==> src/rtl/dct_odd_collector.sv <==
// dct_odd_collector
// Tracks issued sequencer/angle words through the datapath latency with a tag pipe,
// captures the datapath results into a ping-pong frame buffer and hands complete
// odd-coefficient frames downstream over a valid/ready handshake.
// Optional: define DCT_COLLECT_ERRCHK_EN for per-bank written masks and a sticky err.
module dct_odd_collector #(
    parameter int unsigned M         = 23,
    parameter int unsigned E         = 8,
    parameter int unsigned DCT_POINT = 16,
    parameter int unsigned LAT       = 12,
    localparam int unsigned W        = M + E + 1,
    localparam int unsigned F        = DCT_POINT / 2,
    localparam int unsigned X        = $clog2(F)
) (
    input  logic           clk,
    input  logic           clr,
    input  logic           issue_valid,
    input  logic [X-1:0]   issue_idx,
    output logic           issue_ready,
    input  logic [W-1:0]   dp_out,
    output logic           frame_valid,
    input  logic           frame_ready,
    output logic [W*F-1:0] frame_data
`ifdef DCT_COLLECT_ERRCHK_EN
    ,
    output logic           err
`endif
);

    localparam int unsigned OW = $clog2(2 * F + 1);
    localparam int unsigned CW = $clog2(F + 1);

    logic          accept;
    logic          capture;
    logic          bank_done;
    logic          release_frame;
    logic [X-1:0]  cap_idx;

    logic [LAT-1:0] tag_v_q, tag_v_d;
    logic [X-1:0]   tag_idx_q [LAT];
    logic [X-1:0]   tag_idx_d [LAT];

    logic [CW-1:0] fill_q [2];
    logic [CW-1:0] fill_d [2];
    logic [1:0]    full_q, full_d;
    logic          wr_q, wr_d;
    logic          rd_q, rd_d;
    logic [OW-1:0] occ_q, occ_d;

    logic [W-1:0]  mem_q [2][F];
    logic [W-1:0]  mem_d [2][F];

    // occ bounds in-flight tags plus held words, so a full bank is never rewritten
    assign issue_ready   = occ_q < OW'(2 * F);
    assign accept        = issue_valid && issue_ready && !clr;
    assign capture       = tag_v_q[LAT-1] && !clr;
    assign cap_idx       = tag_idx_q[LAT-1];
    assign bank_done     = capture && (fill_q[wr_q] == CW'(F - 1));
    assign frame_valid   = full_q[rd_q];
    assign release_frame = frame_valid && frame_ready;

    // Tag pipe: one entry per cycle, valid only for accepted issues
    always_comb begin
        tag_v_d      = '0;
        tag_idx_d[0] = issue_idx;
        tag_v_d[0]   = accept;
        for (int i = 1; i < LAT; i++) begin
            tag_v_d[i]   = tag_v_q[i-1];
            tag_idx_d[i] = tag_idx_q[i-1];
        end
    end

    // Bank bookkeeping: fill counters, full flags and ping-pong pointers
    always_comb begin
        fill_d = fill_q;
        full_d = full_q;
        wr_d   = wr_q;
        rd_d   = rd_q;
        if (capture) begin
            if (bank_done) begin
                fill_d[wr_q] = '0;
                full_d[wr_q] = 1'b1;
                wr_d         = ~wr_q;
            end else begin
                fill_d[wr_q] = fill_q[wr_q] + CW'(1);
            end
        end
        if (release_frame) begin
            full_d[rd_q] = 1'b0;
            rd_d         = ~rd_q;
        end
    end

    // Occupancy: +1 per accepted issue, -F per released frame; captures are neutral
    always_comb begin
        occ_d = occ_q + (accept ? OW'(1) : OW'(0)) - (release_frame ? OW'(F) : OW'(0));
    end

    // Frame storage write port
    always_comb begin
        mem_d = mem_q;
        if (capture) begin
            mem_d[wr_q][cap_idx] = dp_out;
        end
    end

    // Output view: read bank when a frame is presented, zeros otherwise
    always_comb begin
        frame_data = '0;
        if (frame_valid) begin
            for (int k = 0; k < F; k++) begin
                frame_data[W*k +: W] = mem_q[rd_q][k];
            end
        end
    end

    // Control state registers with synchronous clear
    always_ff @(posedge clk) begin
        if (clr) begin
            tag_v_q <= '0;
            for (int i = 0; i < LAT; i++) begin
                tag_idx_q[i] <= '0;
            end
            fill_q[0] <= '0;
            fill_q[1] <= '0;
            full_q    <= '0;
            wr_q      <= 1'b0;
            rd_q      <= 1'b0;
            occ_q     <= '0;
        end else begin
            tag_v_q   <= tag_v_d;
            tag_idx_q <= tag_idx_d;
            fill_q    <= fill_d;
            full_q    <= full_d;
            wr_q      <= wr_d;
            rd_q      <= rd_d;
            occ_q     <= occ_d;
        end
    end

    // Data storage; contents are only visible through a full flag, so no clear needed
    always_ff @(posedge clk) begin
        mem_q <= mem_d;
    end

`ifdef DCT_COLLECT_ERRCHK_EN
    logic [F-1:0] mask_q [2];
    logic [F-1:0] mask_d [2];
    logic         err_q, err_d;

    // Written masks flag duplicate slot writes; issuing into a stall is also an error
    always_comb begin
        mask_d = mask_q;
        err_d  = err_q;
        if (capture) begin
            if (mask_q[wr_q][cap_idx]) begin
                err_d = 1'b1;
            end
            if (bank_done) begin
                mask_d[wr_q] = '0;
            end else begin
                mask_d[wr_q][cap_idx] = 1'b1;
            end
        end
        if (issue_valid && !issue_ready) begin
            err_d = 1'b1;
        end
    end

    // Checker state, sticky until clr
    always_ff @(posedge clk) begin
        if (clr) begin
            mask_q[0] <= '0;
            mask_q[1] <= '0;
            err_q     <= 1'b0;
        end else begin
            mask_q <= mask_d;
            err_q  <= err_d;
        end
    end

    assign err = err_q;
`endif

endmodule

==> config.mk <==
export PLATFORM = asap7
export DESIGN_NAME = dct_odd_collector
export DESIGN_NICKNAME = d
export VERILOG_FILES = /design/src/rtl/dct_odd_collector.sv
export SDC_FILE = /design/constraint.sdc
export NUM_CORES = 1
export LEC_CHECK = 0
export ABC_AREA = 0
export BUFFER_PORTS_ARGS = -buffer_cell BUFx2_ASAP7_75t_R
export CORE_MARGIN = 0.5
export CORE_UTILIZATION = 49
export CORNER = WC
export CTS_CLUSTER_SIZE = 14
export DETAILED_ROUTE_END_ITERATION = 16
export MAX_ROUTING_LAYER = M5
export PLACE_DENSITY = 0.76
export RECOVER_POWER = 100
export SLEW_MARGIN = 20
export SYNTH_ARGS = -nofsm -noshare
export SYNTH_HDL_FRONTEND = slang
export SYNTH_SLANG_ARGS = --single-unit
==> constraint.sdc <==
# times in ps, capacitances in fF
create_clock -name clk -period 390 [get_ports clk]
set_input_delay 78 -clock clk [delete_from_list [all_inputs] [get_ports clk]]
set_output_delay 78 -clock clk [all_outputs]
set_load 3 [all_outputs]
Word level (Yosys, flattened, before mapping)

Cells that the tools add are included.
W data, S select, Z words.

Add/sub/neg operators: 3
$lt $le $gt $ge: 10
Equal/unequal tests: 1
Mux-type cells: 27
Bitwise gates (word level): 10
Reductions and logical operators: 11

Operator list:

| cell                  | count |
|---|---|
| $mux W256             | 5 |
| $bwmux W512           | 1 |
| $demux W256 S1        | 1 |
| $demux W32 S3         | 1 |
| $mux W32              | 1 |
| $mux W4               | 5 |
| $logic_and A1 B1 Y1   | 9 |
| $and A8 B8 Y8         | 1 |
| $bwmux W8             | 1 |
| $mux W8               | 1 |
| $not A8 Y8            | 1 |
| $mux W2               | 3 |
| $add A5 B1 Y5         | 1 |
| $lt A5 B5 Y1 const B  | 1 |
| $mux W1               | 5 |
| $sub A5 B4 Y5         | 1 |
| $add A4 B1 Y4 const B | 1 |
| $demux W4 S1          | 1 |
| $eq A4 B3 Y1 const B  | 1 |
| $ge A2 B2 Y1 const B  | 2 |
| $ge A4 B4 Y1 const B  | 1 |
| $lt A1 B2 Y1 const B  | 2 |
| $lt A4 B1 Y1 const B  | 1 |
| $not A1 Y2            | 2 |
| other kinds (10)      | 13 |

Flip-flop bits (word level): 577
Input port bits: 39
Output and inout bits: 258
Word-level logic and storage cells: 97

Logic depth before layout (Yosys ltp)

Gate-level depths: netlist of run 1.

Depth in word-level cells: 10
Gate-level depth with buffers: 8
Mapped depth without buffers: 5

Least setup slack after synthesis of run 1

Ideal clock, no wire load.

Path type: reg-to-output
Start point: register rd_q
End point: output frame_data[246]
Arrival time: 361.6 ps
Data required time: 312.0 ps
Path slack: -49.6 ps
Cell stages (with the launch flop): 9
Buffers on the path: 5
Cell sequence: DFFHQNx1 BUFx3 NAND2x1 OA21x2 BUFx3 BUFx3 BUFx2 OA211x2 BUFx2

Elaborated cells on any way between the ends: 7
Classes of those cells: 6 x mux; 1 x bitwise

RTL lines:

| element                                    | RTL line | source |
|---|---|---|
| from (decl)                                | 47       | `logic rd_q, rd_d;` |
| from (signal assigned)                     | 136      | `rd_q <= rd_d;` |
| $mux W1 (implied by the code) (2 in a row) | 59       | `assign frame_valid = full_q[rd_q];` |
| named net frame_valid                      | 21       | `output logic frame_valid,` |
| $mux W256                                  | 110      | `if (frame_valid) begin` |
| to (decl)                                  | 23       | `output logic [W*F-1:0] frame_data` |

The timed path passes the listed nets, and every way through them passes these cells. The select of a mux whose other input is x is not followed.

Final worst setup path of run 1

Start point: register rd_q
End point: output frame_data[155]

Word-level cells in the longest chain between the ends: 5
Elaborated cells on any way between the ends: 7
Classes of those cells: 6 x mux; 1 x bitwise

RTL lines:

| element                          | RTL line | source |
|---|---|---|
| $not A1 Y2 (implied by the code) | 112      | `frame_data[W*k +: W] = mem_q[rd_q][k];` |
| $mux W256 (3 in a row)           | n/a      |  |
| $mux W256 (*)                    | 110      |  |

Every way passes the cells marked *; elsewhere a longest branch is shown, timed or not. The select of a mux whose other input is x is not followed.

==> results.txt, run 1 <==
The placeable core area came out at 761 um^2. The placed wire-length estimate after detailed placement is between 5000 and 6000 um. The final layout net count is 3052. Static timing analysis puts the maximum clock frequency at approximately 1700 MHz. STA classifies the critical path startpoint as a flip-flop. The peak per-stage delay on the critical path came out at between 100 and 150 ps. Between clock sinks in the finished design, the worst skew comes to 14.4 ps. The worst flop-to-flop path startpoint is tag_v_q[11]$_SDFF_PP0_. The layout cell share with drive strength beyond 1 came out at 27.3%. The clock-pin transition on the worst setup and hold timing paths came out at 19 ps. The max-slew violation count came out at 49.

From left edge to right edge, the die measures about 29 um. The wire length after detailed routing is 7670 um. Synthesis produced 3007 cells.

The total of buffers placed on input and output ports is 296. The number of cell rows is 102. The via density per instance came out at a little over 7. The clock drives just under 600 sinks. The worst-margin pin slew is 407 ps. The number of maximum-capacitance violations is 0. In this run, synthesis produced a sequential element count of 577. The first-pass GRT wire length is about 12000 um. The largest net degree at the start of global routing is 67. The cell area after placement is 379 um^2. Data arrives at the worst endpoint at 525 ps. The final critical delay including setup and external delays came out at 603 ps.

The number of nets handed over by synthesis was 3046. The number of clock buffers inserted by TritonCTS came out at 47. The detailed-routing wirelength on M2 came out at 3160 um.

At the later pin of the worst-skew pair, clock insertion delay measures 140 ps. The iteration-0 DRC count of the detailed router came out at 581. The area enclosed by the die boundary came out at just over 800 um^2. The total iterations of the first detailed-routing run came out at 4.

The setup slack at placement is -66.2 ps. The hold violation total from the final report is 0. The post-synthesis sequential area ratio is 44.8%.

The average instance in the mapped netlist occupies 0.125 um^2. The M3 routed wirelength came out at between 3000 and 4000 um. The number of global-route vias before repair came out at 21700. The highest net fanout along the worst path came out at 60. The leakage dissipation is ~6400 nW. The maximum buffer depth of the clock tree came out at 3.

The synthesis warning total is 1. The reg-to-reg setup timing slack came out at -36 ps. Traced cell by cell, the critical path runs through BUFx3 > BUFx4f > BUFx16f > NAND2x1 > OA211x2 > BUFx2.

Measured in cells, the most critical reg-to-reg path has a length of 7. In the global route stage, overall resource usage came out at 14.1%. 297 I/O pins were placed. From bottom edge to top edge, the die measures between 20 and 30 um. The area overhead of the layout relative to synthesis is 8.85%. The flow ran to the end, but the final reports show violations. The final antenna diode count is 0. The cell area after synthesis came out at 376 um^2.

The count of unresolved DRC violations after routing is 0. Dividing total power by cell area gives a power density of approximately 6500 nW/um^2. For hold timing, the worst endpoint is mem_q[421]$_DFFE_PP_. The worst register-to-register path ends at mem_q[366]$_DFFE_PP_. The remaining global-route overflow came out at 0. In this run the tightest slew margin relative to its limit is -27.3%.

On the critical path, the stage with the largest delay is an instance of DFFHQNx3. The category of the worst setup path capture point is an output pin. The class of the tightest hold or removal check is in -> reg. The final critical path takes up 155% of the cycle. The kind of cell with the highest combined delay along the critical path is buffers and inverters.

In the detailed route, the total length drawn on M4 is about 680 um. The CTS H-tree depth is 2. The worst setup path is of the reg -> out kind. The worst path required time came out at 312 ps.

The final setup violation count came out at 398. The unique cell type count in the Yosys netlist came out at 29. The checks that failed: max-slew violations, negative setup slack.

Along the worst hold path, the cell count comes to 2. For this configuration, the core starts out at a cell density of 49.4%. Summing over every cut layer, the via total after detailed routing is 23700. The critical path contains buffers and inverters numbering 4 combined.

The per-cell routed wire length came out at 2.34 um. The startpoint identified for the worst hold timing path is dp_out[5]. TritonCTS built the clock tree. The global placement routability congestion is ~0.62.

The count of nets left with antenna violations once routing finished came out at 0. Setup repair after global routing could not meet its margin everywhere. Across all setup checks in the final design, the least slack found is -213 ps.

The final instance area is between 400 and 500 um^2. CTS placed an instance of BUFx8 at the clock tree root. The worst-case IR drop observed on VDD is ~3600 uV.
worst max-delay path by stage:
stage / cells past startpoint / slack, ps / endpoint / startpoint
2_1_floorplan: 7 / -18 / frame_data[160] / rd_q$_SDFFE_PP0P_
3_5_place_dp: 5 / -66 / frame_data[134] / rd_q$_SDFFE_PP0P_
5_1_grt: 6 / -232 / frame_data[155] / rd_q$_SDFFE_PP0P_
3_3_place_gp: 5 / -60 / frame_data[205] / rd_q$_SDFFE_PP0P_
4_1_cts: 6 / -213 / frame_data[184] / rd_q$_SDFFE_PP0P_
6_report: 6 / -213 / frame_data[155] / rd_q$_SDFFE_PP0P_
Yosys cell counts:
master	instances	area [um^2]
AO21x2	20	2.04
XOR2x2	2	0.321
BUFx6f	47	6.85
OR4x1	1	0.102
XNOR2x2	2	0.321
NAND2x1	262	22.9
BUFx3	23	2.01
OR3x1	13	1.14
BUFx4f	8	0.933
INVx1	269	11.8
OR2x2	2	0.175
OA21x2	3	0.306
AOI221x1	1	0.204
AO21x1	492	43.0
NOR3x1	1	0.160
AOI211x1	2	0.350
AOI21x1	3	0.350
OAI21x1	5	0.583
BUFx5	3	0.350
NOR2x1	559	48.9
BUFx12f	6	1.57
DFFHQNx1	577	168
BUFx2	410	29.9
OA211x2	258	30.1
INVx4	1	0.0875
INVx2	1	0.0583
AND4x1	3	0.306
AND3x1	16	1.40
AND2x2	17	1.49
through the flow:
step	total power, mW	std cells	hold slack, ps	setup TNS, ps	utilization, %
floorplan	1.53	3007	71.7	-2369	-
global placement	1.56	3198	72.0	-14287	49.8
detailed placement	1.56	3198	72.2	-15726	49.8
CTS	2.67	3273	3.74	-53122	52.9
global route	2.71	3280	2.11	-62095	53.7
finish	2.66	3280	9.82	-52200	53.7
metal layers:
metal | vias up | track usage (%) | share of wire, %
M5 | 0 | 1.88 | 2.6
M7 | - | - | 0
M6 | 0 | - | 0
M2 | 12800 | 27.3 | 41
M1 | 9358 | - | -
M4 | 235 | 2.08 | 8.9
M3 | 1281 | 21.5 | 47
cell usage in the layout (no fill, tap or decap), drive strengths merged:
| master | synthesis | routed |
|---|---|---|
| AOI221 | 1 | 1 |
| AND3 | 16 | 16 |
| NAND2 | 262 | 262 |
| INV | 271 | 272 |
| AND4 | 3 | 3 |
| OR3 | 13 | 13 |
| XNOR2 | 2 | 2 |
| OR2 | 2 | 2 |
| OA21 | 3 | 3 |
| CKINVDC | 0 | 2 |
| AO21 | 512 | 512 |
| OA211 | 258 | 258 |
| XOR2 | 2 | 2 |
| AOI21 | 3 | 3 |
| BUF | 497 | 511 |
| NOR3 | 1 | 1 |
| AOI211 | 2 | 2 |
| AND2 | 17 | 17 |
| DFFHQN | 577 | 577 |
| NOR2 | 559 | 559 |
| OAI21 | 5 | 5 |
| OR4 | 1 | 1 |
report_power, final:
part / total, mW / switching (mW) / internal [mW]
sequential: 1.44 / 0.0175 / 1.42
clock: 1.14 / 0.495 / 0.640
combinational: 0.0843 / 0.0461 / 0.0341
sequential cells by signal, summed over array words and instances, names as in the netlist:
name       flops
tag_v_q       12
tag_idx_d     33
wr_q           1
rd_q           1
occ_q          5
cap_idx        3
mem_q        512
full_q         2
fill_q         8
kinds of logic after synthesis:
logic type | after synthesis | synth area share (%)
DFF | 577 | 44.8
buffers and inverters | 768 | 14.2
xor gates and xnor gates | 4 | 0.171
AOI/OAI and AO/OA | 784 | 20.5
and+or+nand+nor | 874 | 20.4
what timing repair did:
item | 4_1_cts | 5_1_grt
gates resized for setup | 165 | 178
pin swaps | 0 | 10
cloned | 5 | 4
setup buffers | 4 | 3
hold buffers | 6 | 0
endpoints found under the setup margin | 345 | 557
endpoints found under the hold margin | 3 | 0
final cells by class:
class | count | area, um^2
clock buffer | 57 | 15.1
clock inverter | 3 | 0.904
fill | 3605 | 352
inverter | 271 | 12.0
multi-input combinational | 1662 | 155
sequential | 577 | 168
tap | 256 | 7.46
timing repair buffer | 454 | 50.9
Note: power is estimated with default switching activity, not from simulation.
==> run 2: changes to the inputs <==
--- a/config.mk
+++ b/config.mk
@@ -15,6 +15,7 @@
 export MAX_ROUTING_LAYER = M5
 export PLACE_DENSITY = 0.76
 export RECOVER_POWER = 100
+export SKIP_CTS_REPAIR_TIMING = 1
 export SLEW_MARGIN = 20
 export SYNTH_ARGS = -nofsm -noshare
 export SYNTH_HDL_FRONTEND = slang
==> run 2 against run 1 <==
  * The run still ends with max-slew violations, negative setup slack unresolved
  * First-iteration DRC count fell by 2.4%
  * Sequential cell count is the same
  * Fmax up 1.0%
  * Largest power group unchanged
==> results.txt, run 2 (synthesized netlist as in run 1, its figures left out) <==
Run status: complete, but fails checks (unchanged). Violated checks: max-slew violations, negative setup slack (unchanged). The final cycle utilization of the critical path is 153% (was 155%). The total of buffers placed on input and output ports is 296 (unchanged). The total via count in the routed design came out at 23600 (was 23700). The class of the tightest hold or removal check is in -> reg (unchanged). The highest net fanout along the worst path is 7 (was 60). The total power divided by cell area is 6640 nW/um^2 (was 6490 nW/um^2). The register bank with the most flops is mem_q (unchanged). The final antenna diode count came out at 0 (unchanged). The worst path required time is 312 ps (about the same). The clock tree from TritonCTS is done (unchanged). The number of cell rows is 102 (unchanged). The number of maximum-capacitance violations came to 0 (unchanged). The iteration-0 DRC count of the detailed router is 567 (was 581). The number of global-route vias before repair is 21500 (was 21700).

The per-cell routed wire length came out at 2.31 um (was 2.34 um). The maximum VDD drop came out at 3630 uV (about the same). The hold violation total from the final report came out at 0 (unchanged).

The source-to-sink clock delay at the later pin of the worst-skew pair is 140 ps (about the same). The category of the worst setup path capture point is an output pin (unchanged). The total power consumption of the routed design came out at 2.65 mW (was 2.66 mW).

The maximum buffer depth of the clock tree is 3 (unchanged). The max-slew violation count came out at 49 (unchanged). The via density per instance came out at 7.22 (was 7.23). The endpoint arrival time on the critical path came out at 519 ps (was 525 ps).

The largest clock skew in the final design is 14.5 ps (was 14.4 ps). The flip-flop count of the largest register, all copies and words added came out at 512 (unchanged). The leakage dissipation was 5890 nW (was 6410 nW). The maximum clock frequency is 1670 MHz (was 1660 MHz). The startpoint type of the worst setup path is a flip-flop (unchanged). The horizontal die dimension came out at 28.7 um (unchanged). The placed wire-length estimate after detailed placement came out at 5270 um (unchanged). The post-route antenna net violation count is 0 (unchanged). The CTS H-tree depth is 2 (unchanged). The worst-margin pin slew is 409 ps (was 407 ps). Highest-count cells in the layout ignoring fill and taps: DFFHQNx1, NOR2x1, AO21x1 (unchanged). The total routing resource utilization after global routing came to 13.8% (was 14.1%). The worst slew margin relative to its limit came out at -27.7% (was -27.3%). Setup repair after global routing missed its margin: true (unchanged).

The global placement routability congestion is 0.620 (unchanged). The area overhead of the layout relative to synthesis was 6.31% (was 8.85%). The final layout net count came out at 3043 (was 3052). The commonest non-fill, non-tap cell in the layout is DFFHQNx1 (unchanged).

The worst-case setup margin in the final layout came out at -207 ps (was -213 ps). The largest net degree at the start of global routing is 67 (unchanged). The placeable core area is 761 um^2 (unchanged). The count of unresolved DRC violations after routing came out at 0 (unchanged). The clock-pin transition on the worst setup and hold timing paths came out at 19 ps (about the same).

The wire length after detailed routing was 7570 um (was 7670 um). The vertical die dimension is 28.7 um (unchanged). The first-pass GRT wire length is 11300 um (was 11500 um). The clock tree root driver cell is BUFx8 (unchanged). The minimum hold slack was 10.1 ps (was 9.82 ps). The final critical delay including setup and external delays is 597 ps (was 603 ps). The area enclosed by the die boundary was 824 um^2 (unchanged). The TritonCTS sink count came out at 577 (unchanged). The layout cell share with drive strength beyond 1 is 26.9% (was 27.3%). The startpoint-to-endpoint class of the critical path is reg -> out (unchanged).

The number of clock buffers inserted by TritonCTS was 47 (unchanged). The remaining global-route overflow came out at 0 (unchanged). The final setup violation count is 391 (was 398). The total iterations of the first detailed-routing run came out at 4 (unchanged). The starting density of the core is 49.4% (unchanged). The total I/O pin count is 297 (unchanged).
[run 2: routing by layer]
layer / up-vias / share of wire, % / wire length, um / global-route usage (%)
M2: 12800 / 41 / 3120 / 26.9
M1: 9340 / - / - / -
M7: - / 0 / 0 / -
M6: 0 / 0 / 0 / -
M3: 1293 / 47 / 3570 / 20.9
M5: 0 / 2.6 / 196 / 1.88
M4: 237 / 9.1 / 687 / 2.12
[run 2: worst paths after layout]
kind,start,end,slack (ps),depth (start not counted)
worst max-delay path,rd_q$_SDFFE_PP0P_,frame_data[113],-207,5
worst min-delay path,dp_out[5],mem_q[421]$_DFFE_PP_,10,2
worst max register to register,rd_q$_SDFFE_PP0P_,occ_q[4]$_SDFF_PP0_,-41,7
worst min register to register,tag_idx_d[5]$_SDFF_PP0_,tag_idx_d[2]$_SDFF_PP0_,66,1
[run 2: cell type report]
type,count,area [um^2]
flip-flops and latches,577,168
fillers,3643,362
repair buffers,445,41.8
clock inverters,3,0.904
well taps,256,7.46
multi-input cells,1662,154
clock buffers,57,15.1
inverters,271,11.9
[run 2: power breakdown]
group / internal [mW] / leakage [nW] / switching [mW] / total [mW]
clock network: 0.641 / 334 / 0.493 / 1.13
logic: 0.0339 / 3670 / 0.0460 / 0.0836
registers: 1.42 / 1880 / 0.0173 / 1.44
[run 2: worst max-delay path, stage by stage (launching register included)]
cell,delay (ps)
DFFHQNx3,128
OA21x2,57
BUFx6f,40
BUFx4,52
OA211x2,55
BUFx2,38
[run 2: metrics by stage]
stage          std cells  setup TNS (ps)  utilization, %  setup slack, ps  instance area [um^2]
2_1_floorplan       3007           -2369               -            -18.3                   388
3_3_place_gp        3198          -14287            49.8            -60.1                   379
3_5_place_dp        3198          -15726            49.8            -66.2                   379
4_1_cts             3258          -55576            51.9             -224                   395
5_1_grt             3271          -62984            52.5             -232                   400
6_report            3271          -52476            52.5             -207                   400
==> run 3: changes to the inputs <==
--- a/config.mk
+++ b/config.mk
@@ -5,7 +5,7 @@
 export SDC_FILE = /design/constraint.sdc
 export NUM_CORES = 1
 export LEC_CHECK = 0
-export ABC_AREA = 0
+export ABC_AREA = 1
 export BUFFER_PORTS_ARGS = -buffer_cell BUFx2_ASAP7_75t_R
 export CORE_MARGIN = 0.5
 export CORE_UTILIZATION = 49
@@ -13,7 +13,7 @@
 export CTS_CLUSTER_SIZE = 14
 export DETAILED_ROUTE_END_ITERATION = 16
 export MAX_ROUTING_LAYER = M5
-export PLACE_DENSITY = 0.76
+export PLACE_DENSITY = 0.73
 export RECOVER_POWER = 100
 export SKIP_CTS_REPAIR_TIMING = 1
 export SLEW_MARGIN = 20
==> constraint.sdc (replaced) <==
# times in ps, capacitances in fF
create_clock -name clk -period 610 [get_ports clk]
set_input_delay 122 -clock clk [delete_from_list [all_inputs] [get_ports clk]]
set_output_delay 122 -clock clk [all_outputs]
set_load 3 [all_outputs]
==> run 3 against run 2 <==
  * The run still ends with max-slew violations, negative setup slack unresolved
  * Register-to-register slack gained 83 ps
  * Total power down 36%
  * Cell count up 5.1%
  * Global-route usage rose by 0.98 points
  * Sequential power fell by 37%
==> results.txt, run 3 <==
The worst flop-to-flop path startpoint is wr_q$_SDFFE_PP0P_ (was rd_q$_SDFFE_PP0P_). The layout cell share with drive strength beyond 1 is 28.5% (was 26.9%). Run status: complete, but fails checks (unchanged). The placeable core area was 750 um^2 (was 761 um^2). The worst path in the final design needs a cycle of between 600 and 700 ps, including I/O delays and setup.

The leakage dissipation is 6440 nW (was 5890 nW). The starting density of the core is 49.6% (was 49.4%). The total routing resource utilization after global routing is 14.8% (was 13.8%). The wire length after detailed routing came out at 8020 um (was 7570 um). The cell taking the most area after synthesis is DFFHQNx1 (unchanged). The end point of the worst hold path is tag_idx_d[32]$_SDFF_PP0_ (was mem_q[421]$_DFFE_PP_). The max-slew violation count came out at 57 (was 49). The share of the synthesized netlist area taken by xor and xnor gates is 0.0862% (was 0.171%).

The area occupied by multi-input gates came out at 175 um^2 (was 154 um^2). The hold violation total from the final report is 0 (unchanged). The final setup violation count came out at 256 (was 391).

The number of instances in the synthesized netlist is 2977 (was 3007). The maximum VDD drop is 2560 uV (was 3630 uV). The horizontal die dimension is 28.6 um (was 28.7 um). The final antenna diode count came out at 0 (unchanged). The combinational family with the most area after synthesis is simple AND/OR/NAND/NOR gates (was compound AO/OA/AOI/OAI gates). The maximum buffer depth of the clock tree was 3 (unchanged). The clock tree from TritonCTS is done (unchanged). The vertical die dimension is 28.6 um (was 28.7 um). The total I/O pin count came out at 297 (unchanged). Critical path cell sequence: BUFx3 > BUFx16f > BUFx12f > NOR2x1 > AO21x1 > AND2x2 > BUFx2 (was OA21x2 > BUFx6f > BUFx4 > OA211x2 > BUFx2). The total iterations of the first detailed-routing run came out at 5 (was 4). The worst-case reg-to-reg path depth came out at 7 (unchanged). The total of buffers placed on input and output ports is 296 (unchanged).

The highest net fanout along the worst path came out at 52 (was 7). The per-cell routed wire length came to 2.33 um (was 2.31 um). The number of clock buffers inserted by TritonCTS was 47 (unchanged).

Commonest cells in the synthesized netlist: NOR2x1, DFFHQNx1, AO21x1 (was DFFHQNx1, NOR2x1, AO21x1). The clock tree root driver cell is BUFx8 (unchanged). The peak per-stage delay on the critical path came out at 131 ps (was 128 ps). The flip-flop count of the largest register, all copies and words added is 512 (unchanged). The number of synthesized register bits came out at 577 (unchanged). The fill cell total of the finished layout is 3775 (was 3643). The endpoint arrival time on the critical path came out at 549 ps (was 519 ps). The number of buffers and inverters on the critical path was 4 (was 3).

The TritonCTS sink count is 577 (unchanged). The source-to-sink clock delay at the later pin of the worst-skew pair is 138 ps (was 140 ps). The net count after synthesis came to 3016 (was 3046). The post-synthesis sequential area ratio is 45.2% (was 44.8%). The average cell area after synthesis came out at 0.125 um^2 (about the same).

The cell area after placement came out at 390 um^2 (was 379 um^2). The worst-path cell with the longest stage delay is DFFHQNx3 (unchanged). The number of cell rows came out at 101 (was 102).

The placed wire-length estimate after detailed placement was 5630 um (was 5270 um). The compound-gate portion of the synthesized area was 20.1% (was 20.5%). The setup slack at placement was 45.3 ps (was -66.2 ps). The number of maximum-capacitance violations came to 0 (unchanged).

Highest-count cells in the layout ignoring fill and taps: NOR2x1, DFFHQNx1, AO21x1 (was DFFHQNx1, NOR2x1, AO21x1). The launch instance of the worst min-delay path was issue_idx[2] (was dp_out[5]). The area used by sequential logic in the layout is 168 um^2 (unchanged). The top flip-flop cell by instance count after synthesis was DFFHQNx1 (unchanged).

The maximum clock frequency came out at 1490 MHz. The final layout net count is 3212 (was 3043). The unique cell type count in the Yosys netlist came out at 23 (was 29). The total via count in the routed design is 24600 (was 23600). The hold path depth is 2 (unchanged).

The cell area after synthesis was 372 um^2 (was 376 um^2). The area enclosed by the die boundary came to 815 um^2 (was 824 um^2). The iteration-0 DRC count of the detailed router came out at 547 (was 567). The simple logic cell fraction of the synthesized area came out at 26.9% (was 20.4%). The worst path required time is 488 ps (was 312 ps).

The setup TNS after final layout is -11278 ps (was -52476 ps). The total power divided by cell area came out at 4140 nW/um^2 (was 6640 nW/um^2). The first-pass GRT wire length is 12000 um (was 11300 um). The arithmetic-cell share of the synthesized area counting full adders, half adders and majority gates was 0% (unchanged). The count of unresolved DRC violations after routing is 0 (unchanged).

Area contributors post-synth: DFFHQNx1, NOR2x1, AO21x1 (unchanged). The number of global-route vias before repair came out at 22200 (was 21500). The reg-to-reg setup timing slack came out at 42 ps (was -41 ps). The largest net degree at the start of global routing came to 73 (was 67). The startpoint-to-endpoint class of the critical path is reg -> out (unchanged). The worst-margin pin slew came out at 448 ps (was 409 ps). The post-synthesis async set-or-reset flop share is 0% (unchanged). Of the available clock period, the critical path in the final layout requires 110%.

The clock-pin transition on the worst setup and hold timing paths is 19 ps (about the same). The endpoint of the worst-slack reg-to-reg timing path is mem_q[127]$_DFFE_PP_ (was occ_q[4]$_SDFF_PP0_). The global placement routability congestion came out at 0.611 (was 0.620). The class of the tightest hold or removal check is in -> reg (unchanged). The worst-case setup margin in the final layout came out at -61.1 ps (was -207 ps). The most frequently used cell type in the post-synthesis netlist was NOR2x1 (was DFFHQNx1). The worst slew margin relative to its limit came out at -39.9% (was -27.7%). The via density per instance came out at 7.16 (was 7.22). The top cell family by delay on the critical path is buffers and inverters (unchanged). The final instance area is 410 um^2 (was 400 um^2). The area overhead of the layout relative to synthesis came out at 10.2% (was 6.31%). The startpoint type of the worst setup path is a flip-flop (unchanged). The register bank with the most flops is mem_q (unchanged).

Violated checks: max-slew violations, negative setup slack (unchanged). The largest clock skew in the final design is 14.3 ps (was 14.5 ps). The commonest non-fill, non-tap cell in the layout is NOR2x1 (was DFFHQNx1). The post-route antenna net violation count came out at 0 (unchanged).

The area share of the largest cell type after synthesis came out at 45.2% (was 44.8%). The CTS H-tree depth is 2 (unchanged). The category of the worst setup path capture point is an output pin (unchanged). The synthesis warning total is 1 (unchanged). The remaining global-route overflow came out at 0 (unchanged). Setup repair after global routing missed its margin: true (unchanged).
## run 3: cell types whose count changed after synthesis, moves of 56 or more
cell,delta
OA211x2,-258
AND2x2,+183
NAND2x1,-56
BUFx2,-234
OA21x2,+256
NOR2x1,+134
## run 3: worst max-delay path by stage
| stage | cells past startpoint | to | start | slack [ps] |
|---|---|---|---|---|
| 2_1_floorplan | 6 | frame_data[151] | rd_q$_SDFFE_PP0P_ | 138 |
| 3_3_place_gp | 6 | frame_data[236] | rd_q$_SDFFE_PP0P_ | 50 |
| 3_5_place_dp | 6 | frame_data[114] | rd_q$_SDFFE_PP0P_ | 45 |
| 4_1_cts | 6 | frame_data[235] | rd_q$_SDFFE_PP0P_ | -107 |
| 5_1_grt | 7 | frame_data[12] | rd_q$_SDFFE_PP0P_ | -79 |
| 6_report | 7 | frame_data[4] | rd_q$_SDFFE_PP0P_ | -61 |
## run 3: report_power, final
part | internal [mW] | switching, mW
Clock | 0.422 | 0.312
Sequential | 0.901 | 0.00513
Combinational | 0.0178 | 0.0343
Total | 1.34 | 0.351
## run 3: cell type report
type | count | area share [%]
Clock buffer | 59 | 3.83
Clock inverter | 1 | 0.0782
Inverter | 242 | 2.60
Multi-Input combinational cell | 1936 | 42.7
Sequential cell | 577 | 41.0
Tap cell | 253 | 1.80
Timing Repair Buffer | 369 | 7.97
## run 3: layer usage
| metal | wire length (um) | up-vias | global-route usage [%] |
|---|---|---|---|
| M4 | 771 | 220 | 2.22 |
| M2 | 3530 | 13400 | 30.7 |
| M7 | 0 | - | - |
| M6 | 0 | 0 | - |
| M3 | 3530 | 1333 | 20.9 |
| M1 | - | 9686 | - |
| M5 | 189 | 0 | 2.06 |
## run 3: stage by stage
stage	std cells	utilization (%)	hold slack [ps]	power [mW]
floorplan	2977	-	71.7	0.975
global placement	3366	52.1	72.4	0.989
detailed placement	3366	52.1	72.1	0.990
CTS	3426	54.2	10.5	1.70
global route	3437	54.7	6.09	1.74
finish	3437	54.7	17.9	1.70
## run 3: worst reg2reg max path: cells and delay by family, from the launching register on
| kind | cells | stage delay, ps |
|---|---|---|
| AOI/OAI and AO/OA | 1 | 27 |
| buffers and inverters | 3 | 211 |
| DFF | 1 | 127 |
| and+or+nand+nor | 3 | 174 |
## run 3: cells by family after synthesis
logic type             after synthesis
AND/OR/NAND/NOR                   1131
AO/OA/AOI/OAI                      803
flip-flops                         577
buffers and inverters              464
XOR/XNOR                             2
